The PDK used here is IHP SG13G2 with a modified .lib file: the timing, capacitance and power values were changed, while the .lef, .gds and wire RC files are unchanged. All results below are for the modified .lib, and differ from what the original PDK gives.

### src/rtl/pc_mod.sv
// Program counter for the ReTReO fetch stage: advances by one each clock,
// takes flag-conditioned PC-relative branches, and holds while flags are pending.
module pc_mod (
  input  logic       clk,
  input  logic       rst_n,
  input  logic [5:0] branch_loc,
  input  logic       stall_override,
  input  logic [6:0] dest,
  input  logic [2:0] branch_args,
  input  logic [2:0] comp,
  output logic [5:0] out
);

  logic       stall;
  logic       cond;
  logic       take;
  logic [5:0] next_pc;

  // Only dest[5] (flag writer) matters; the rest of the descriptor is not ours.
  logic unused_dest;
  assign unused_dest = ^{dest[6], dest[4:0]};

  assign stall = dest[5] & ~stall_override;

  always_comb begin
    cond = 1'b0;
    case (branch_args[1:0])
      2'b00:   cond = comp[1];
      2'b01:   cond = comp[0];
      2'b10:   cond = comp[2];
      default: cond = 1'b1;
    endcase
  end

  assign take = branch_args[2] & cond;

  // A 6-bit add of the offset is the same as adding its sign extension mod 64.
  always_comb begin
    next_pc = out + 6'd1;
    if (stall)
      next_pc = out;
    else if (take)
      next_pc = out + branch_loc;
  end

  always_ff @(posedge clk or negedge rst_n) begin
    if (!rst_n)
      out <= 6'd0;
    else
      out <= next_pc;
  end

endmodule

### config.mk
export PLATFORM = ihp-sg13g2
export DESIGN_NAME = pc_mod
export DESIGN_NICKNAME = d
export VERILOG_FILES = /design/src/rtl/pc_mod.sv
export SDC_FILE = /design/constraint.sdc
export NUM_CORES = 1
export LEC_CHECK = 0
export BUFFER_PORTS_ARGS = -buffer_cell sg13g2_buf_2
export CORE_AREA = 22 22 85 88
export DETAILED_ROUTE_END_ITERATION = 8
export DIE_AREA = 0 0 107 110
export LIB_FILES = /design/modified/sg13g2_stdcell_typ_1p20V_25C.lib
export PLACE_DENSITY = 0.6
export SETUP_SLACK_MARGIN = 0.1
export SLEW_MARGIN = 20
export SYNTH_ARGS = -nofsm -noshare
export SYNTH_HDL_FRONTEND = slang
export SYNTH_SLANG_ARGS = --single-unit
export TNS_END_PERCENT = 5
### constraint.sdc
create_clock -name clk -period 2.97 [get_ports clk]
set_input_delay 0.297 -clock clk [delete_from_list [all_inputs] [get_ports clk]]
set_output_delay 0.297 -clock clk [all_outputs]
set_load 0.02 [all_outputs]
### ihp-sg13g2_excerpts/config.mk
# Excerpt of ihp-sg13g2/config.mk
# A value set with ?= is a default, which the design's own settings replace.
export DONT_USE_CELLS += \
sg13g2_lgcp_1 \
sg13g2_sighold \
sg13g2_slgcp_1 \
sg13g2_dfrbp_2
export IO_PLACER_V ?= Metal2
export IO_PLACER_H ?= Metal3
export CORE_MARGIN ?= 17.5
export PLACE_DENSITY ?= 0.65
export MIN_ROUTING_LAYER    ?= Metal2
export MAX_ROUTING_LAYER    ?= Metal5
### ihp-sg13g2_excerpts/tech.lef
# Excerpt of ihp-sg13g2/lef/sg13g2_tech.lef
LAYER Metal1
  TYPE ROUTING ;
  DIRECTION HORIZONTAL ;
  PITCH 0.42 ;
  WIDTH 0.16 ;
END Metal1
LAYER Metal2
  TYPE ROUTING ;
  DIRECTION VERTICAL ;
  PITCH 0.48 ;
  WIDTH 0.20 ;
END Metal2
LAYER Metal3
  TYPE ROUTING ;
  DIRECTION HORIZONTAL ;
  PITCH 0.42 ;
  WIDTH 0.20 ;
END Metal3
LAYER Metal4
  TYPE ROUTING ;
  DIRECTION VERTICAL ;
  PITCH 0.48 ;
  WIDTH 0.20 ;
END Metal4
LAYER Metal5
  TYPE ROUTING ;
  DIRECTION HORIZONTAL ;
  PITCH 0.42 ;
  WIDTH 0.20 ;
END Metal5
# Excerpt of ihp-sg13g2/lef/sg13g2_stdcell.lef
SITE CoreSite
  CLASS CORE ;
  SIZE 0.48 BY 3.78 ;
END CoreSite
### ihp-sg13g2_excerpts/setRC.tcl
# Excerpt of ihp-sg13g2/setRC.tcl
# kohm/um and pF/um, for estimates until the routed wires are extracted.
set_layer_rc -layer Metal2 -resistance 2.53519E-03 -capacitance 1.69121E-04
set_layer_rc -layer Metal3 -resistance 1.54329E-03 -capacitance 1.82832E-04
set_layer_rc -layer Metal4 -resistance 6.31424E-04 -capacitance 1.66454E-04
set_layer_rc -layer Metal5 -resistance 6.84051E-04 -capacitance 8.57431E-05
set_wire_rc -signal -resistance 2.07259E-03 -capacitance 1.73072E-04
set_wire_rc -clock -resistance 2.48603E-03 -capacitance 1.44812E-04
### ihp-sg13g2_excerpts/modified/cells.lib
/* modified .lib: these are not the original PDK's values */
/* Excerpt of the modified library that the flow read. Cells: for some kinds of gate, the type with
   the most total area after synthesis of the first run. It also covers part of the worst setup path
   after synthesis of the first run. Some of that path's arcs have their delay table, with only the
   index points near the path's slews and loads. Of an arc's conditions, only those that set its
   delay on the path are kept. Further tables are examples, with their first few index points only.
   Other cells, attributes and tables are omitted. */
/* /design/modified/sg13g2_stdcell_typ_1p20V_25C.lib (modified) */
library (sg13g2_stdcell_typ_1p20V_25C) {
  delay_model : table_lookup;
  capacitive_load_unit (1,pf);
  leakage_power_unit : "1pW";
  time_unit : "1ns";
  voltage_unit : "1V";
  nom_voltage : 1.2;
  power_lut_template (POWER_7x7ds1) {
    variable_1 : input_transition_time;
    variable_2 : total_output_net_capacitance;
  }
  lu_table_template (TIMING_DELAY_7x7ds1) {
    variable_1 : input_net_transition;
    variable_2 : total_output_net_capacitance;
  }
  power_lut_template (passive_POWER_7x1ds1) {
    variable_1 : input_transition_time;
  }
  cell (sg13g2_a21oi_1) {
    area : 9.072;
    cell_leakage_power : 100.74;
    pin (Y) {
      direction : "output";
      function : "!((A1*A2)+B1)";
      internal_power () {
        related_pin : "B1";
        rise_power (POWER_7x7ds1) {
          index_1 ("0.0186, 0.0966");
          index_2 ("0.001, 0.0234");
          values ( \
            "0.00271188, 0.00325296", \
            "0.00264, 0.00295201" \
          );
        }
      }
    }
    pin (A1) {
      direction : "input";
      capacitance : 0.00355643;
      rise_capacitance : 0.00352339;
      fall_capacitance : 0.00358947;
    }
    pin (A2) {
      direction : "input";
      capacitance : 0.0035984;
      rise_capacitance : 0.00365307;
      fall_capacitance : 0.00354373;
    }
    pin (B1) {
      direction : "input";
      capacitance : 0.00339638;
      rise_capacitance : 0.00347958;
      fall_capacitance : 0.00331319;
    }
  }
  cell (sg13g2_a22oi_1) {
    area : 10.8486;
    pin (Y) {
      direction : "output";
      function : "!((A1*A2)+(B1*B2))";
      timing () {
        related_pin : "A2";
        timing_sense : negative_unate;
        timing_type : combinational;
        when : "(A1 * B1)";
        cell_fall (TIMING_DELAY_7x7ds1) {
          index_1 ("0.0966, 0.174, 0.3294, 0.6408");
          index_2 ("0.001, 0.0234");
          values ( \
            "0.0942853, 0.216821", \
            "0.118931, 0.256013", \
            "0.154148, 0.320825", \
            "0.203317, 0.423228" \
          );
        }
      }
    }
    pin (A1) {
      direction : "input";
      capacitance : 0.00366226;
      rise_capacitance : 0.00363507;
      fall_capacitance : 0.00368945;
    }
    pin (A2) {
      direction : "input";
      capacitance : 0.00365291;
      rise_capacitance : 0.00371353;
      fall_capacitance : 0.00359231;
    }
    pin (B1) {
      direction : "input";
      capacitance : 0.00358469;
      rise_capacitance : 0.00374656;
      fall_capacitance : 0.00342283;
    }
    pin (B2) {
      direction : "input";
      capacitance : 0.00355816;
      rise_capacitance : 0.00363297;
      fall_capacitance : 0.00348336;
    }
  }
  cell (sg13g2_and2_1) {
    area : 9.072;
    cell_leakage_power : 121.097;
    pin (X) {
      direction : "output";
      function : "(A*B)";
      timing () {
        related_pin : "A";
        timing_sense : positive_unate;
        timing_type : combinational;
        cell_rise (TIMING_DELAY_7x7ds1) {
          index_1 ("0.0186, 0.0966, 0.174");
          index_2 ("0.001, 0.0234");
          values ( \
            "0.0676235, 0.137784", \
            "0.100457, 0.17161", \
            "0.122003, 0.193999" \
          );
        }
      }
    }
    pin (A) {
      direction : "input";
      capacitance : 0.00305107;
      rise_capacitance : 0.00305324;
      fall_capacitance : 0.00304889;
    }
    pin (B) {
      direction : "input";
      capacitance : 0.00304334;
      rise_capacitance : 0.0031074;
      fall_capacitance : 0.00297929;
    }
  }
  cell (sg13g2_buf_8) {
    area : 23.5872;
    cell_leakage_power : 775.813;
    pin (X) {
      direction : "output";
      function : "A";
      timing () {
        related_pin : "A";
        timing_sense : positive_unate;
        timing_type : combinational;
        cell_rise (TIMING_DELAY_7x7ds1) {
          index_1 ("0.0186, 0.0966");
          index_2 ("0.001, 0.1872, 0.312");
          values ( \
            "0.0776599, 0.178908, 0.239883", \
            "0.130213, 0.233096, 0.293864" \
          );
        }
      }
    }
    pin (A) {
      direction : "input";
      capacitance : 0.0108785;
      rise_capacitance : 0.0110602;
      fall_capacitance : 0.0106969;
    }
  }
  cell (sg13g2_dfrbpq_1) {
    area : 48.9888;
    cell_leakage_power : 382.887;
    pin (Q) {
      direction : "output";
      function : "IQ";
      timing () {
        related_pin : "CLK";
        timing_sense : non_unate;
        timing_type : rising_edge;
        cell_rise (TIMING_DELAY_7x7ds1) {
          index_1 ("0.0186, 0.0966");
          index_2 ("0.039, 0.0648");
          values ( \
            "0.439688, 0.558992", \
            "0.503202, 0.621912" \
          );
        }
      }
    }
    pin (CLK) {
      direction : "input";
      capacitance : 0.0025758;
      rise_capacitance : 0.0027615;
      fall_capacitance : 0.00235916;
      internal_power () {
        rise_power (passive_POWER_7x1ds1) {
          index_1 ("0.0186, 0.0966");
          values ( \
            "0.0142504, 0.013752" \
          );
        }
      }
    }
    pin (D) {
      direction : "input";
      capacitance : 0.00132025;
      rise_capacitance : 0.00131086;
      fall_capacitance : 0.00132964;
    }
    pin (RESET_B) {
      direction : "input";
      capacitance : 0.00473059;
      rise_capacitance : 0.00473983;
      fall_capacitance : 0.00472289;
    }
    ff (IQ,IQN) {
      clear : "RESET_B'";
      clocked_on : "CLK";
      next_state : "D";
    }
  }
  cell (sg13g2_inv_1) {
    area : 5.4432;
    cell_leakage_power : 49.7725;
    pin (Y) {
      direction : "output";
      function : "!(A)";
      timing () {
        related_pin : "A";
        timing_sense : negative_unate;
        timing_type : combinational;
        cell_rise (TIMING_DELAY_7x7ds1) {
          index_1 ("0.0186, 0.0966");
          index_2 ("0.001, 0.0234, 0.039");
          values ( \
            "0.0205647, 0.0848969, 0.128137", \
            "0.0398334, 0.127379, 0.172342" \
          );
        }
      }
    }
    pin (A) {
      direction : "input";
      capacitance : 0.0030395;
      rise_capacitance : 0.00309435;
      fall_capacitance : 0.00298465;
    }
  }
  cell (sg13g2_mux2_1) {
    area : 18.144;
    cell_leakage_power : 192.144;
    pin (X) {
      direction : "output";
      function : "(!S*A0)+(S*A1)";
      timing () {
        related_pin : "S";
        timing_sense : negative_unate;
        timing_type : combinational;
        when : "(A0 * !A1)";
        cell_fall (TIMING_DELAY_7x7ds1) {
          index_1 ("0.0186, 0.0966, 0.174");
          index_2 ("0.001, 0.0234");
          values ( \
            "0.234246, 0.345916", \
            "0.290666, 0.402215", \
            "0.32662, 0.437969" \
          );
        }
      }
    }
    pin (A0) {
      direction : "input";
      capacitance : 0.00261372;
      rise_capacitance : 0.00265363;
      fall_capacitance : 0.0025738;
    }
    pin (A1) {
      direction : "input";
      capacitance : 0.00271153;
      rise_capacitance : 0.00275129;
      fall_capacitance : 0.00267178;
    }
    pin (S) {
      direction : "input";
      capacitance : 0.00474729;
      rise_capacitance : 0.00479079;
      fall_capacitance : 0.00470379;
    }
  }
  cell (sg13g2_nand2_1) {
    area : 7.2576;
    cell_leakage_power : 60.9342;
    pin (Y) {
      direction : "output";
      function : "!(A*B)";
    }
    pin (A) {
      direction : "input";
      capacitance : 0.0031168;
      rise_capacitance : 0.00316185;
      fall_capacitance : 0.00307176;
    }
    pin (B) {
      direction : "input";
      capacitance : 0.00321637;
      rise_capacitance : 0.00334371;
      fall_capacitance : 0.00308902;
    }
  }
  cell (sg13g2_nand4_1) {
    area : 10.8864;
    pin (Y) {
      direction : "output";
      function : "!(A*B*C*D)";
      timing () {
        related_pin : "C";
        timing_sense : negative_unate;
        timing_type : combinational;
        cell_fall (TIMING_DELAY_7x7ds1) {
          index_1 ("0.0186, 0.0966");
          index_2 ("0.001, 0.0234, 0.039");
          values ( \
            "0.133039, 0.431952, 0.637763", \
            "0.176131, 0.482331, 0.688844" \
          );
        }
      }
    }
    pin (A) {
      direction : "input";
      capacitance : 0.00310071;
      rise_capacitance : 0.00313467;
      fall_capacitance : 0.00306675;
    }
    pin (B) {
      direction : "input";
      capacitance : 0.00325117;
      rise_capacitance : 0.00335554;
      fall_capacitance : 0.00314679;
    }
    pin (C) {
      direction : "input";
      capacitance : 0.0032714;
      rise_capacitance : 0.00338949;
      fall_capacitance : 0.0031533;
    }
    pin (D) {
      direction : "input";
      capacitance : 0.00323929;
      rise_capacitance : 0.00337097;
      fall_capacitance : 0.00310761;
    }
  }
  cell (sg13g2_nor2_1) {
    area : 7.2576;
    cell_leakage_power : 119.41;
    pin (Y) {
      direction : "output";
      function : "!(A+B)";
    }
    pin (A) {
      direction : "input";
      capacitance : 0.00380085;
      rise_capacitance : 0.00376523;
      fall_capacitance : 0.00383647;
    }
    pin (B) {
      direction : "input";
      capacitance : 0.00364882;
      rise_capacitance : 0.00374096;
      fall_capacitance : 0.00355668;
    }
  }
  cell (sg13g2_nor3_2) {
    area : 16.3296;
    pin (Y) {
      direction : "output";
      function : "!(A+B+C)";
      timing () {
        related_pin : "C";
        timing_sense : negative_unate;
        timing_type : combinational;
        cell_rise (TIMING_DELAY_7x7ds1) {
          index_1 ("0.0186, 0.0966, 0.174");
          index_2 ("0.001, 0.0468, 0.078");
          values ( \
            "0.0703728, 0.38536, 0.593954", \
            "0.105682, 0.429915, 0.639599", \
            "0.127362, 0.476441, 0.686038" \
          );
        }
      }
    }
    pin (A) {
      direction : "input";
      capacitance : 0.00719961;
      rise_capacitance : 0.00711739;
      fall_capacitance : 0.00728184;
    }
    pin (B) {
      direction : "input";
      capacitance : 0.00718975;
      rise_capacitance : 0.00718769;
      fall_capacitance : 0.0071918;
    }
    pin (C) {
      direction : "input";
      capacitance : 0.00696481;
      rise_capacitance : 0.00717894;
      fall_capacitance : 0.00675067;
    }
  }
  cell (sg13g2_o21ai_1) {
    area : 9.072;
    cell_leakage_power : 155.767;
    pin (Y) {
      direction : "output";
      function : "!((A1+A2)*B1)";
      timing () {
        related_pin : "A2";
        timing_sense : negative_unate;
        timing_type : combinational;
        cell_rise (TIMING_DELAY_7x7ds1) {
          index_1 ("0.0186, 0.0966, 0.174");
          index_2 ("0.001, 0.0234");
          values ( \
            "0.0637473, 0.235837", \
            "0.0958082, 0.274671", \
            "0.118311, 0.312607" \
          );
        }
      }
      internal_power () {
        related_pin : "B1";
        rise_power (POWER_7x7ds1) {
          index_1 ("0.0186, 0.0966, 0.174");
          index_2 ("0.001, 0.0234");
          values ( \
            "0.00201958, 0.00263202", \
            "0.00183669, 0.00235055", \
            "0.00201351, 0.00217805" \
          );
        }
      }
    }
    pin (A1) {
      direction : "input";
      capacitance : 0.00313554;
      rise_capacitance : 0.00322169;
      fall_capacitance : 0.0030494;
    }
    pin (A2) {
      direction : "input";
      capacitance : 0.00310676;
      rise_capacitance : 0.00328061;
      fall_capacitance : 0.0029329;
    }
    pin (B1) {
      direction : "input";
      capacitance : 0.00298496;
      rise_capacitance : 0.00306865;
      fall_capacitance : 0.00290127;
    }
  }
  cell (sg13g2_or3_1) {
    area : 12.7008;
    cell_leakage_power : 154.842;
    pin (X) {
      direction : "output";
      function : "(A+B+C)";
      timing () {
        related_pin : "A";
        timing_sense : positive_unate;
        timing_type : combinational;
        cell_rise (TIMING_DELAY_7x7ds1) {
          index_1 ("0.0186, 0.0966, 0.174");
          index_2 ("0.001, 0.0234");
          values ( \
            "0.102645, 0.210193", \
            "0.167653, 0.275828", \
            "0.21185, 0.321762" \
          );
        }
      }
    }
    pin (A) {
      direction : "input";
      capacitance : 0.0028796;
      rise_capacitance : 0.00289134;
      fall_capacitance : 0.00286786;
    }
    pin (B) {
      direction : "input";
      capacitance : 0.00280567;
      rise_capacitance : 0.00284646;
      fall_capacitance : 0.00276488;
    }
    pin (C) {
      direction : "input";
      capacitance : 0.00266742;
      rise_capacitance : 0.00277432;
      fall_capacitance : 0.00256053;
    }
  }
  cell (sg13g2_xor2_1) {
    area : 14.5152;
    cell_leakage_power : 218.084;
    pin (X) {
      direction : "output";
      function : "(A^B)";
      timing () {
        related_pin : "A";
        timing_sense : non_unate;
        timing_type : combinational;
        cell_rise (TIMING_DELAY_7x7ds1) {
          index_1 ("0.0186, 0.0966");
          index_2 ("0.001, 0.0234");
          values ( \
            "0.0845657, 0.27456", \
            "0.125769, 0.322224" \
          );
        }
      }
    }
    pin (A) {
      direction : "input";
      capacitance : 0.00597508;
      rise_capacitance : 0.0060462;
      fall_capacitance : 0.00590396;
    }
    pin (B) {
      direction : "input";
      capacitance : 0.00534103;
      rise_capacitance : 0.00542544;
      fall_capacitance : 0.00525663;
    }
  }
}
The following results are with the modified .lib, not the original.
[After elaboration in Yosys (flattened, before gate mapping)]
Index checks and enable logic that the tools add are counted.
Operators by class
  reduce and logical (&&, ||, !) cells: 1
  equal/unequal tests: 2
  multiplexer cells: 2
  bitwise gates (word level): 3
  add/subtract/negate cells: 2
Operators with widths (number)
  $add A6 B1 Y6 const B: 1
  $add A6 B6 Y6: 1
  $mux W6: 1
  $pmux W1 S3: 1
  $and A1 B1 Y1: 2
  $eq A2 B1 Y1 const B: 1
  $eq A2 B2 Y1 const B: 1
  $logic_not A2 Y1: 1
  $not A1 Y1: 1
Storage, ports and cells
  bits of input ports: 22
  logic and storage cells: 11
  register bits: 6

[Depth between registers and ports, before layout]
Gate-level depths: netlist of the first run.
  depth in word-level cells: 4
  gate-level depth with buffers: 10
  gate-level depth less buffers: 8

[Worst setup path after synthesis of the first run]
No wires, ideal clock.
  path type: reg2reg
  start: register out[1]
  end: register out[5]
  stages on the path, launching flop included: 9
  slack: 748 ps
  data arrival time: 1995 ps
  period minus slack after synthesis: 2222 ps
  path through: dfrbpq_1 -> a22oi_1 -> o21ai_1 -> nand4_1 -> a21oi_1 -> a221oi_1 -> nor2_1 -> mux2_1 -> nor3_2
Between the ends
  cells in the longest elaborated chain, start to end: 2
Ends and longest elaborated chain
  start: declaration: RTL line 11  | output logic [5:0] out
  start signal: assignment: RTL line 50  | out <= next_pc;
  $add A6 B1 Y6 / $add A6 B6 Y6 (equally long branches): RTL line 39, 43
  $mux W6 (*): RTL line 42  | else if (take)
Mark *: on every way between the ends. The rest lies on a longest branch, timed or not.
A chain may end at the register's enable or synchronous reset.

[Worst setup path in the final report of the first run]
Same ends and word-level chain as after synthesis.

[Cells and area after synthesis of the first run, for the excerpt's cell types]
Instances and area
  dfrbpq_1: number 6, area of all instances 293.9 um2
  a21oi_1: number 15, area of all instances 136.1 um2
  o21ai_1: number 15, area of all instances 136.1 um2
  nand2_1: number 13, area of all instances 94.3 um2
  nor2_1: number 11, area of all instances 79.8 um2
  inv_1: number 8, area of all instances 43.5 um2
  xor2_1: number 3, area of all instances 43.5 um2
  mux2_1: number 2, area of all instances 36.3 um2
  and2_1: number 3, area of all instances 27.2 um2
  or3_1: number 2, area of all instances 25.4 um2
  buf_8: number 1, area of all instances 23.6 um2
  nor3_2: number 1, area of all instances 16.3 um2
  nand4_1: number 1, area of all instances 10.9 um2
  a22oi_1: number 1, area of all instances 10.8 um2
  other types (15): number 24, area of all instances 283.0 um2
  all cells: number 106, area of all instances 1261.0 um2

[Slew, load and delay along the worst setup path after synthesis of the first run]
No wires, ideal clock.
Launch
  path type: reg2reg
  launch clock arrival: 0.0000 ns
Arcs
  dfrbpq_1: timing arc CLK -> Q, edge in and out rise -> rise, input transition 0.0000 ns, output load 0.0468 pF, cell delay 0.4609 ns, output arrival 0.4609 ns
  a22oi_1: timing arc A2 -> Y, edge in and out rise -> fall, input transition 0.3271 ns, output load 0.0055 pF, cell delay 0.1870 ns, output arrival 0.6479 ns
  o21ai_1: timing arc A2 -> Y, edge in and out fall -> rise, input transition 0.1381 ns, output load 0.0034 pF, cell delay 0.1278 ns, output arrival 0.7757 ns
  nand4_1: timing arc C -> Y, edge in and out rise -> fall, input transition 0.0959 ns, output load 0.0098 pF, cell delay 0.2960 ns, output arrival 1.0717 ns
  a21oi_1: timing arc A1 -> Y, edge in and out fall -> rise, input transition 0.2517 ns, output load 0.0171 pF, cell delay 0.2589 ns, output arrival 1.3306 ns
  a221oi_1: timing arc C1 -> Y, edge in and out rise -> fall, input transition 0.2143 ns, output load 0.0038 pF, cell delay 0.0979 ns, output arrival 1.4284 ns
  nor2_1: timing arc A -> Y, edge in and out fall -> rise, input transition 0.1250 ns, output load 0.0048 pF, cell delay 0.1438 ns, output arrival 1.5723 ns
  mux2_1: timing arc S -> X, edge in and out rise -> fall, input transition 0.1049 ns, output load 0.0068 pF, cell delay 0.3231 ns, output arrival 1.8954 ns
  nor3_2: timing arc C -> Y, edge in and out fall -> rise, input transition 0.0790 ns, output load 0.0013 pF, cell delay 0.0999 ns, output arrival 1.9954 ns
At the end point
  data arrival time: 1.9954 ns
  required time: 2.7433 ns
  slack: 0.7479 ns

The following results are with the modified .lib, not the original.
==> impl_metrics.toml, run 1 <==
[place]
dpl_cell_area_sq_um = 1430
numPortBuffers = 21
routabilityCongestion = 0.486
dpl_worst_slack_ps = 486
dp_hpwl_microns = 2320

[setup_path]
arrival_ps = 2490
rrSetupSlack_ps = 460
critPathMaxFanout = 8
path_cells = "a22oi_1 > o21ai_1 > nand4_1 > a21oi_1 > a221oi_1 > nor2_1 > mux2_1 > nor3_2"
max_stage_delay_ps = 480
reg2reg_depth = 8
worstSetupPathType = "reg2reg"
cp-startpoint = "out[1]"
startpoint_type = "flop"
r2r-start = "out[1]"
critical-path-slowest-cell = "dfrbpq_1"
cp-end-kind = "flop"
critPathRequiredTime_ps = 2950

[final_layout]
n_antenna_cell = 0
top_register = "out"
design_area_sq_um = 1450
final_cell_mix = "buf_2 (24), o21ai_1 (15), a21oi_1 (15)"
reg.largest.list = "out x6"
final_common_cell = "buf_2"
largest_register_ffs = 6
syn_to_final_growth_pct = 15.3
final_net_count = 153
drive_gt1_share_pct = 23.3

[floorplan]
fp.dieH_microns = 110
dieArea_sq_um = 11800
die_w_microns = 107
initial_core_util_pct = 31.2
core-area_sq_um = 4040
rows = 17
tapCellCount = 0
io_pins = 28

[cts]
clk_latency_ps = 210
cts_buffer_depth = 2
ctsHoldBuffers = 0
cts_setup_buffers = 0
htreeDepth = 1
root_buffer = "buf_2"
cts-buffers-inserted = 3
cts_tree = "done"
post_cts_resized = 0
clkTransAtPathRegs_ps = 50
cts_sinks = 6

[drt]
first_iter_violations = 76
ant_nets = 0
wl_per_cell_microns = 22.0
vias = 757
drc = 0
wl_microns = 2840
first_pass_iters = 4
viasPerCell = 5.87

[synthesis]
synth_cell_types = 29
ys_ff_latch = 6
syn_inst = 106
yosysWarnings = 1
ys.flop_type = "dfrbpq_1"
synth_area_sq_um = 1260
avgSynthCellArea_sq_um = 11.9
yosysSeqAreaShare_pct = 23.3
syn_nets = 128

[worst_hold_path]
holdCritPathClass = "in2async"

[timing]
maxSlewHeadroom_pct = 86.4
fmax_mhz = 399
fin_ws_ps = 465
setup_viol = 0
drv_slew = 0
clock_skew_ps = 0.255
fanout_violations = 0
fin_crit_sh_pct = 84.4
whs_ps = 438
rsz0062_at_grt = "false"
tightest_slew_ps = 340
tns_ps = 0
hold_violations = 0
period_minus_slack_ps = 2510

[pwr]
peakVddDrop_v = 0.00361
p_per_area_nw_per_um2 = 430
power.leakage_uw = 0.211

[run_status]
status = "finished clean"

[global_routing]
grt_pass1_vias = 780
grt_max_degree = 9
grt_pass1_wl_microns = 4640
grt_usage_pct = 3.50
grt-ovfl-total = 0
antenna_found_initial = 0

[run]
maxCapViolCount = 0
area by class of cell:
cell class / instances / area [sq um]
Multi-Input combinational cell: 89 / 884
Inverter: 9 / 50.8
Fill cell: 285 / 2590
Clock buffer: 3 / 27.2
Timing Repair Buffer: 22 / 198
Sequential cell: 6 / 294
worst max-delay path, delay by kind of cell (launching register included):
family	cells	cell delay, ps
compound gates	4	810
flops	1	480
mux	1	340
simple gates	3	650
metal layers:
layer	track usage, %	wire [microns]
Metal2	8.95	1590
Metal3	5.41	1210
Metal4	0	40
Metal5	0	0
metrics by stage:
| step | total power [uW] | util, % | std cells |
|---|---|---|---|
| after floorplan | 472 | - | 106 |
| after global placement | 570 | 35.3 | 126 |
| after detailed placement | 575 | 35.3 | 126 |
| after CTS | 627 | 36.0 | 129 |
| after global routing | 662 | 36.0 | 129 |
| final | 625 | 36.0 | 129 |
logic make-up (layout without fill, tap and decap cells):
kind of cell,Yosys count,after routing,synth area share [%]
AO/OA/AOI/OAI,36,36,27.9
XOR/XNOR,5,5,5.76
buffers and inverters,11,34,6.62
flip-flops,6,6,23.3
multiplexers,2,2,2.88
AND/OR/NAND/NOR,46,46,33.5
report_power, final:
group,switching (uW),internal (uW)
logic,152,159
clock network,16.2,35.4
registers,47.7,215
cell usage after synthesis, types with 2 or more instances:
cell      instances  area, sq um
a21o_1            2         25.4
a21oi_1          15          136
a221oi_1          2         29.0
and2_1            3         27.2
dfrbpq_1          6          294
inv_1             8         43.5
mux2_1            2         36.3
nand2_1          13         94.3
nand2b_1          2         18.1
nand3_1           2         18.1
nor2_1           11         79.8
nor2b_1           3         27.2
nor4_2            2         43.5
o21ai_1          15          136
or2_1             2         18.1
or3_1             2         25.4
xnor2_1           2         29.0
xor2_1            3         43.5
worst paths after layout:
path | endpoint
setup / recovery | out[5]
hold / removal | out[3]
setup reg to reg | out[5]
hold reg to reg | out[2]
max in group asynchronous | out[0]
min in group clk | out[1]
Note: power is estimated with default switching activity, not from simulation.
==> run 2, diff against run 1 <==
Settings changed: PLACE_DENSITY 0.6 to 0.62.
Clock period 2.97 ns to 2.1 ns, I/O delays scaled along.
The following results are with the modified .lib, not the original.
==> run 2 against run 1 <==
The flow now finishes with violations (negative setup slack). Sequential share of layout area decreased by 2.8 points. Die area unchanged. First-iteration DRC count fell by 33%. Setup slack worse by 560 ps. Non-clock buffer count grew 28. Combinational power up 91%. Clock-buffer cell count rose by 1. Via count increased by 18%. Critical endpoint unchanged. Largest power group unchanged. Highest routed layer unchanged.
==> impl_metrics.toml, run 2 (synthesis gave the netlist of run 1 again) <==
[floorplan]
io_pins = 28
die_w_microns = 107
dieArea_sq_um = 11800
fp.dieH_microns = 110
initial_core_util_pct = 31.2
core-area_sq_um = 4040
tapCellCount = 0
rows = 17

[timing]
maxSlewHeadroom_pct = 88.0
fanout_violations = 0
period_minus_slack_ps = 2200
fmax_mhz = 455
setup_viol = 2
tightest_slew_ps = 300
fin_ws_ps = -99.4
rsz0062_at_grt = "true"
tns_ps = -100
drv_slew = 0
fin_crit_sh_pct = 105
clock_skew_ps = 6.09
hold_violations = 0

[setup_path]
critPathMaxFanout = 5
startpoint_type = "flop"
reg2reg_depth = 10
arrival_ps = 2190
worstSetupPathType = "reg2reg"
critPathRequiredTime_ps = 2090
cp-end-kind = "flop"

[final_layout]
final_net_count = 181
stdcell_count = 158
n_antenna_cell = 0
final_common_cell = "buf_2"
largest_register_ffs = 6
final_cell_mix = "buf_2 (29), buf_1 (24), o21ai_1 (15)"
top_register = "out"
reg.largest.list = "out x6"
syn_to_final_growth_pct = 36.0
drive_gt1_share_pct = 27.2

[run]
maxCapViolCount = 0

[drt]
ant_nets = 0
first_iter_violations = 51
first_pass_iters = 4
wl_per_cell_microns = 21.0
wl_microns = 3310
viasPerCell = 5.65
vias = 892
drc = 0

[global_routing]
grt_pass1_vias = 869
grt_usage_pct = 3.99
grt_max_degree = 8
antenna_found_initial = 0
grt-ovfl-total = 0
grt_pass1_wl_microns = 5230

[cts]
cts_buffer_depth = 2
htreeDepth = 1
cts_tree = "done"
cts_sinks = 6
clk_latency_ps = 210
root_buffer = "buf_2"
cts-buffers-inserted = 3
clkTransAtPathRegs_ps = 60

[worst_hold_path]
holdCritPathClass = "in2async"

[place]
dp_hpwl_microns = 2770
dp.cells = 150
numPortBuffers = 21
routabilityCongestion = 0.487

[run_status]
violations = "negative setup slack"
status = "finished with violations"

[pwr]
peakVddDrop_v = 0.00747
power.leakage_uw = 0.193
p_per_area_nw_per_um2 = 608
[run 2: cell count changes in the layout (fill, tap and decap cells not counted), sizes merged]
cell / before / now
buf: 25 / 54
[run 2: routing by layer]
| metal | part of all wire (%) | vias to the layer above | wire length (microns) | track usage [%] |
|---|---|---|---|---|
| Metal1 | - | 476 | - | - |
| Metal2 | 60 | 402 | 1990 | 11.0 |
| Metal3 | 39 | 14 | 1290 | 5.54 |
| Metal4 | 1.1 | 0 | 38 | 0 |
| Metal5 | 0 | - | 0 | 0 |
[run 2: path summary, 6_finish.rpt]
kind,from,to,slack (ps)
setup / recovery,out[1],out[5],-100
hold / removal,rst_n,out[3],340
setup reg to reg,out[1],out[5],-100
hold reg to reg,out[5],out[5],650
max in group asynchronous,rst_n,out[1],1720
min in group clk,stall_override,out[1],430
[run 2: area by class of cell]
class                           count  area (sq um)
Fill cell                         276          2330
Inverter                            9          50.8
Clock buffer                        4          34.5
Multi-Input combinational cell     89           904
Sequential cell                     6           299
Timing Repair Buffer               50           426
[run 2: stage by stage]
stage          setup slack (ps)  utilization, %  hold WS [ps]  cell area [sq um]  total power (uW)
2_1_floorplan              19.6               -           371               1270               678
3_3_place_gp               -109            39.9           578               1610               878
3_5_place_dp               -166            39.9           567               1610               895
4_1_cts                   -65.0            42.3           342               1710              1040
5_1_grt                    -291            42.4           340               1710              1100
6_report                  -99.4            42.4           338               1710              1040
[run 2: repair_timing]
action                     4_1_cts  5_1_grt
hold buffers                     0        0
gates resized for setup          7        2
setup buffers                    4        0
setup endpoints to repair        2        3
pin swaps                        7        7
[run 2: worst max-delay path, stage by stage, from the launching register on]
cell and delay, ps:
dfrbpq_2 360, a22oi_1 130, o21ai_1 140, nand4_1 270, buf_2 200, a21oi_2 120, buf_2 160, nor2_2 60
nor4_2 240, nor3_2 130, nor3_2 160
[run 2: power breakdown]
group          internal, uW  switching, uW  total (uW)
registers               311           53.6         365
clock network          59.8           26.5        86.5
logic                   326            266         591
total                   697            346        1040
==> run 3, diff against run 2 <==
Settings changed: PLACE_DENSITY 0.62 to 0.6.
Clock period 2.1 ns to 2.51 ns, I/O delays scaled along.
The following results are with the modified .lib, not the original.
==> run 3 against run 2 <==
The flow now finishes without violations. Setup slack gained 380 ps. Die area did not move. Sequential power down 15%. Global-route usage decreased by 0.45 points. Cell count fell by 15%. Clock power is 30% lower. Clock skew shrank 5.7 ps. Critical path depth fell by 1. Register-to-register slack better by 380 ps. Cell area is 12% lower. Critical path type unchanged.
==> impl_metrics.toml, run 3 (synthesis gave the netlist of run 1 again) <==
[final_layout]
seqCellArea_sq_um = 298
final_common_cell = "buf_2"
fill_cells = 291
syn_to_final_growth_pct = 19.7
n_antenna_cell = 0
drive_gt1_share_pct = 25.9
final_cell_mix = "buf_2 (26), o21ai_1 (15), a21oi_1 (14)"
reg.largest.list = "out x6"
multi_input_area_sq_um = 889
final_net_count = 159
largest_register_ffs = 6
top_register = "out"
design_area_sq_um = 1510

[timing]
fmax_mhz = 449
fin_crit_sh_pct = 88.7
rsz0062_at_grt = "false"
setup_viol = 0
tightest_slew_ps = 285
hold_violations = 0
tns_ps = 0
maxSlewHeadroom_pct = 88.7
drv_slew = 0
period_minus_slack_ps = 2230
clock_skew_ps = 0.365
fanout_violations = 0

[cts]
cts_sinks = 6
cts_buffer_depth = 2
cts-buffers-inserted = 3
clk_latency_ps = 200
htreeDepth = 1
root_buffer = "buf_2"
cts_tree = "done"
clkTransAtPathRegs_ps = 50

[drt]
ant_nets = 0
wl_metal2_microns = 1620
vias = 796
viasPerCell = 5.90
wl_per_cell_microns = 21.3
wl_metal4_microns = 70
drc = 0
first_pass_iters = 4
first_iter_violations = 80
dr_wl_metal3_microns = 1190
wl_microns = 2880

[floorplan]
rows = 17
dieArea_sq_um = 11800
tapCellCount = 0
fp.dieH_microns = 110
die_w_microns = 107
initial_core_util_pct = 31.2
core-area_sq_um = 4040
io_pins = 28

[global_routing]
grt_usage_pct = 3.54
antenna_found_initial = 0
grt_max_degree = 9
grt_pass1_vias = 774
grt-ovfl-total = 0
grt_pass1_wl_microns = 4660

[pwr]
peakVddDrop_v = 0.00225
p_per_area_nw_per_um2 = 509
power.leakage_uw = 0.206

[setup_path]
critical-path-slowest-cell = "dfrbpq_1"
worstSetupPathType = "reg2reg"
critPathMaxFanout = 5
startpoint_type = "flop"
path_cells = "nand2_1 > o21ai_1 > nand4_1 > buf_2 > a21oi_2 > a221oi_1 > nor2_1 > mux2_1 > nor3_2"
rrSetupSlack_ps = 280
max_stage_delay_ps = 390
arrival_ps = 2200
cp-end-kind = "flop"
critPathRequiredTime_ps = 2490

[run_status]
status = "finished clean"

[place]
numPortBuffers = 21
dp_hpwl_microns = 2440
routabilityCongestion = 0.486
dpl_cell_area_sq_um = 1460

[worst_hold_path]
holdCritPathClass = "in2async"

[run]
maxCapViolCount = 0
==> run 3: worst paths after layout <==
kind,from,end,cells after the start
worst min register to register,out[0],out[0],1
min in group clk,stall_override,out[1],4
worst max register to register,out[2],out[5],9
worst max-delay path,out[2],out[5],9
worst min-delay path,rst_n,out[0],1
max in group asynchronous,rst_n,out[5],1
==> run 3: stage by stage <==
stage / std cells / utilization, % / setup WS (ps) / power, uW / hold WS, ps
5_1_grt: 135 / 37.4 / 79.0 / 819 / 385
3_5_place_dp: 131 / 36.2 / 79.7 / 700 / 556
2_1_floorplan: 106 / - / 288 / 558 / 412
3_3_place_gp: 131 / 36.2 / 136 / 693 / 565
4_1_cts: 134 / 37.0 / 115 / 764 / 395
6_report: 135 / 37.4 / 283 / 769 / 393
==> run 3: worst max-delay path, delay by kind of cell (launching register included) <==
kind            cells  cell delay, ps
compound gates      3             390
buf+inv             1             200
flops               1             390
mux                 1             350
simple gates        4             670
==> run 3: repair_timing <==
action,4_1_cts,5_1_grt
setup endpoints to repair,1,2
setup buffers,0,1
resized for setup,1,3
pin swaps,1,2
endpoints found under the hold margin,0,0
hold buffers,0,0
==> run 3: layout make-up <==
type | count | share of cell area (%)
Inverter | 9 | 3.37
Clock buffer | 3 | 1.80
Timing Repair Buffer | 28 | 16.2
Sequential cell | 6 | 19.7
Multi-Input combinational cell | 89 | 58.9
==> run 3: routing by layer <==
layer	vias to the layer above	global-route usage (%)	share of wire, %
Metal1	433	-	-
Metal2	341	9.23	56
Metal3	22	5.35	41
Metal4	0	0	2.4
Metal5	-	0	0
==> run 3: where the power goes <==
part	internal, uW	switching (uW)	total, uW
registers	259	49.7	309
clock network	41.9	18.6	60.7
logic	207	192	399
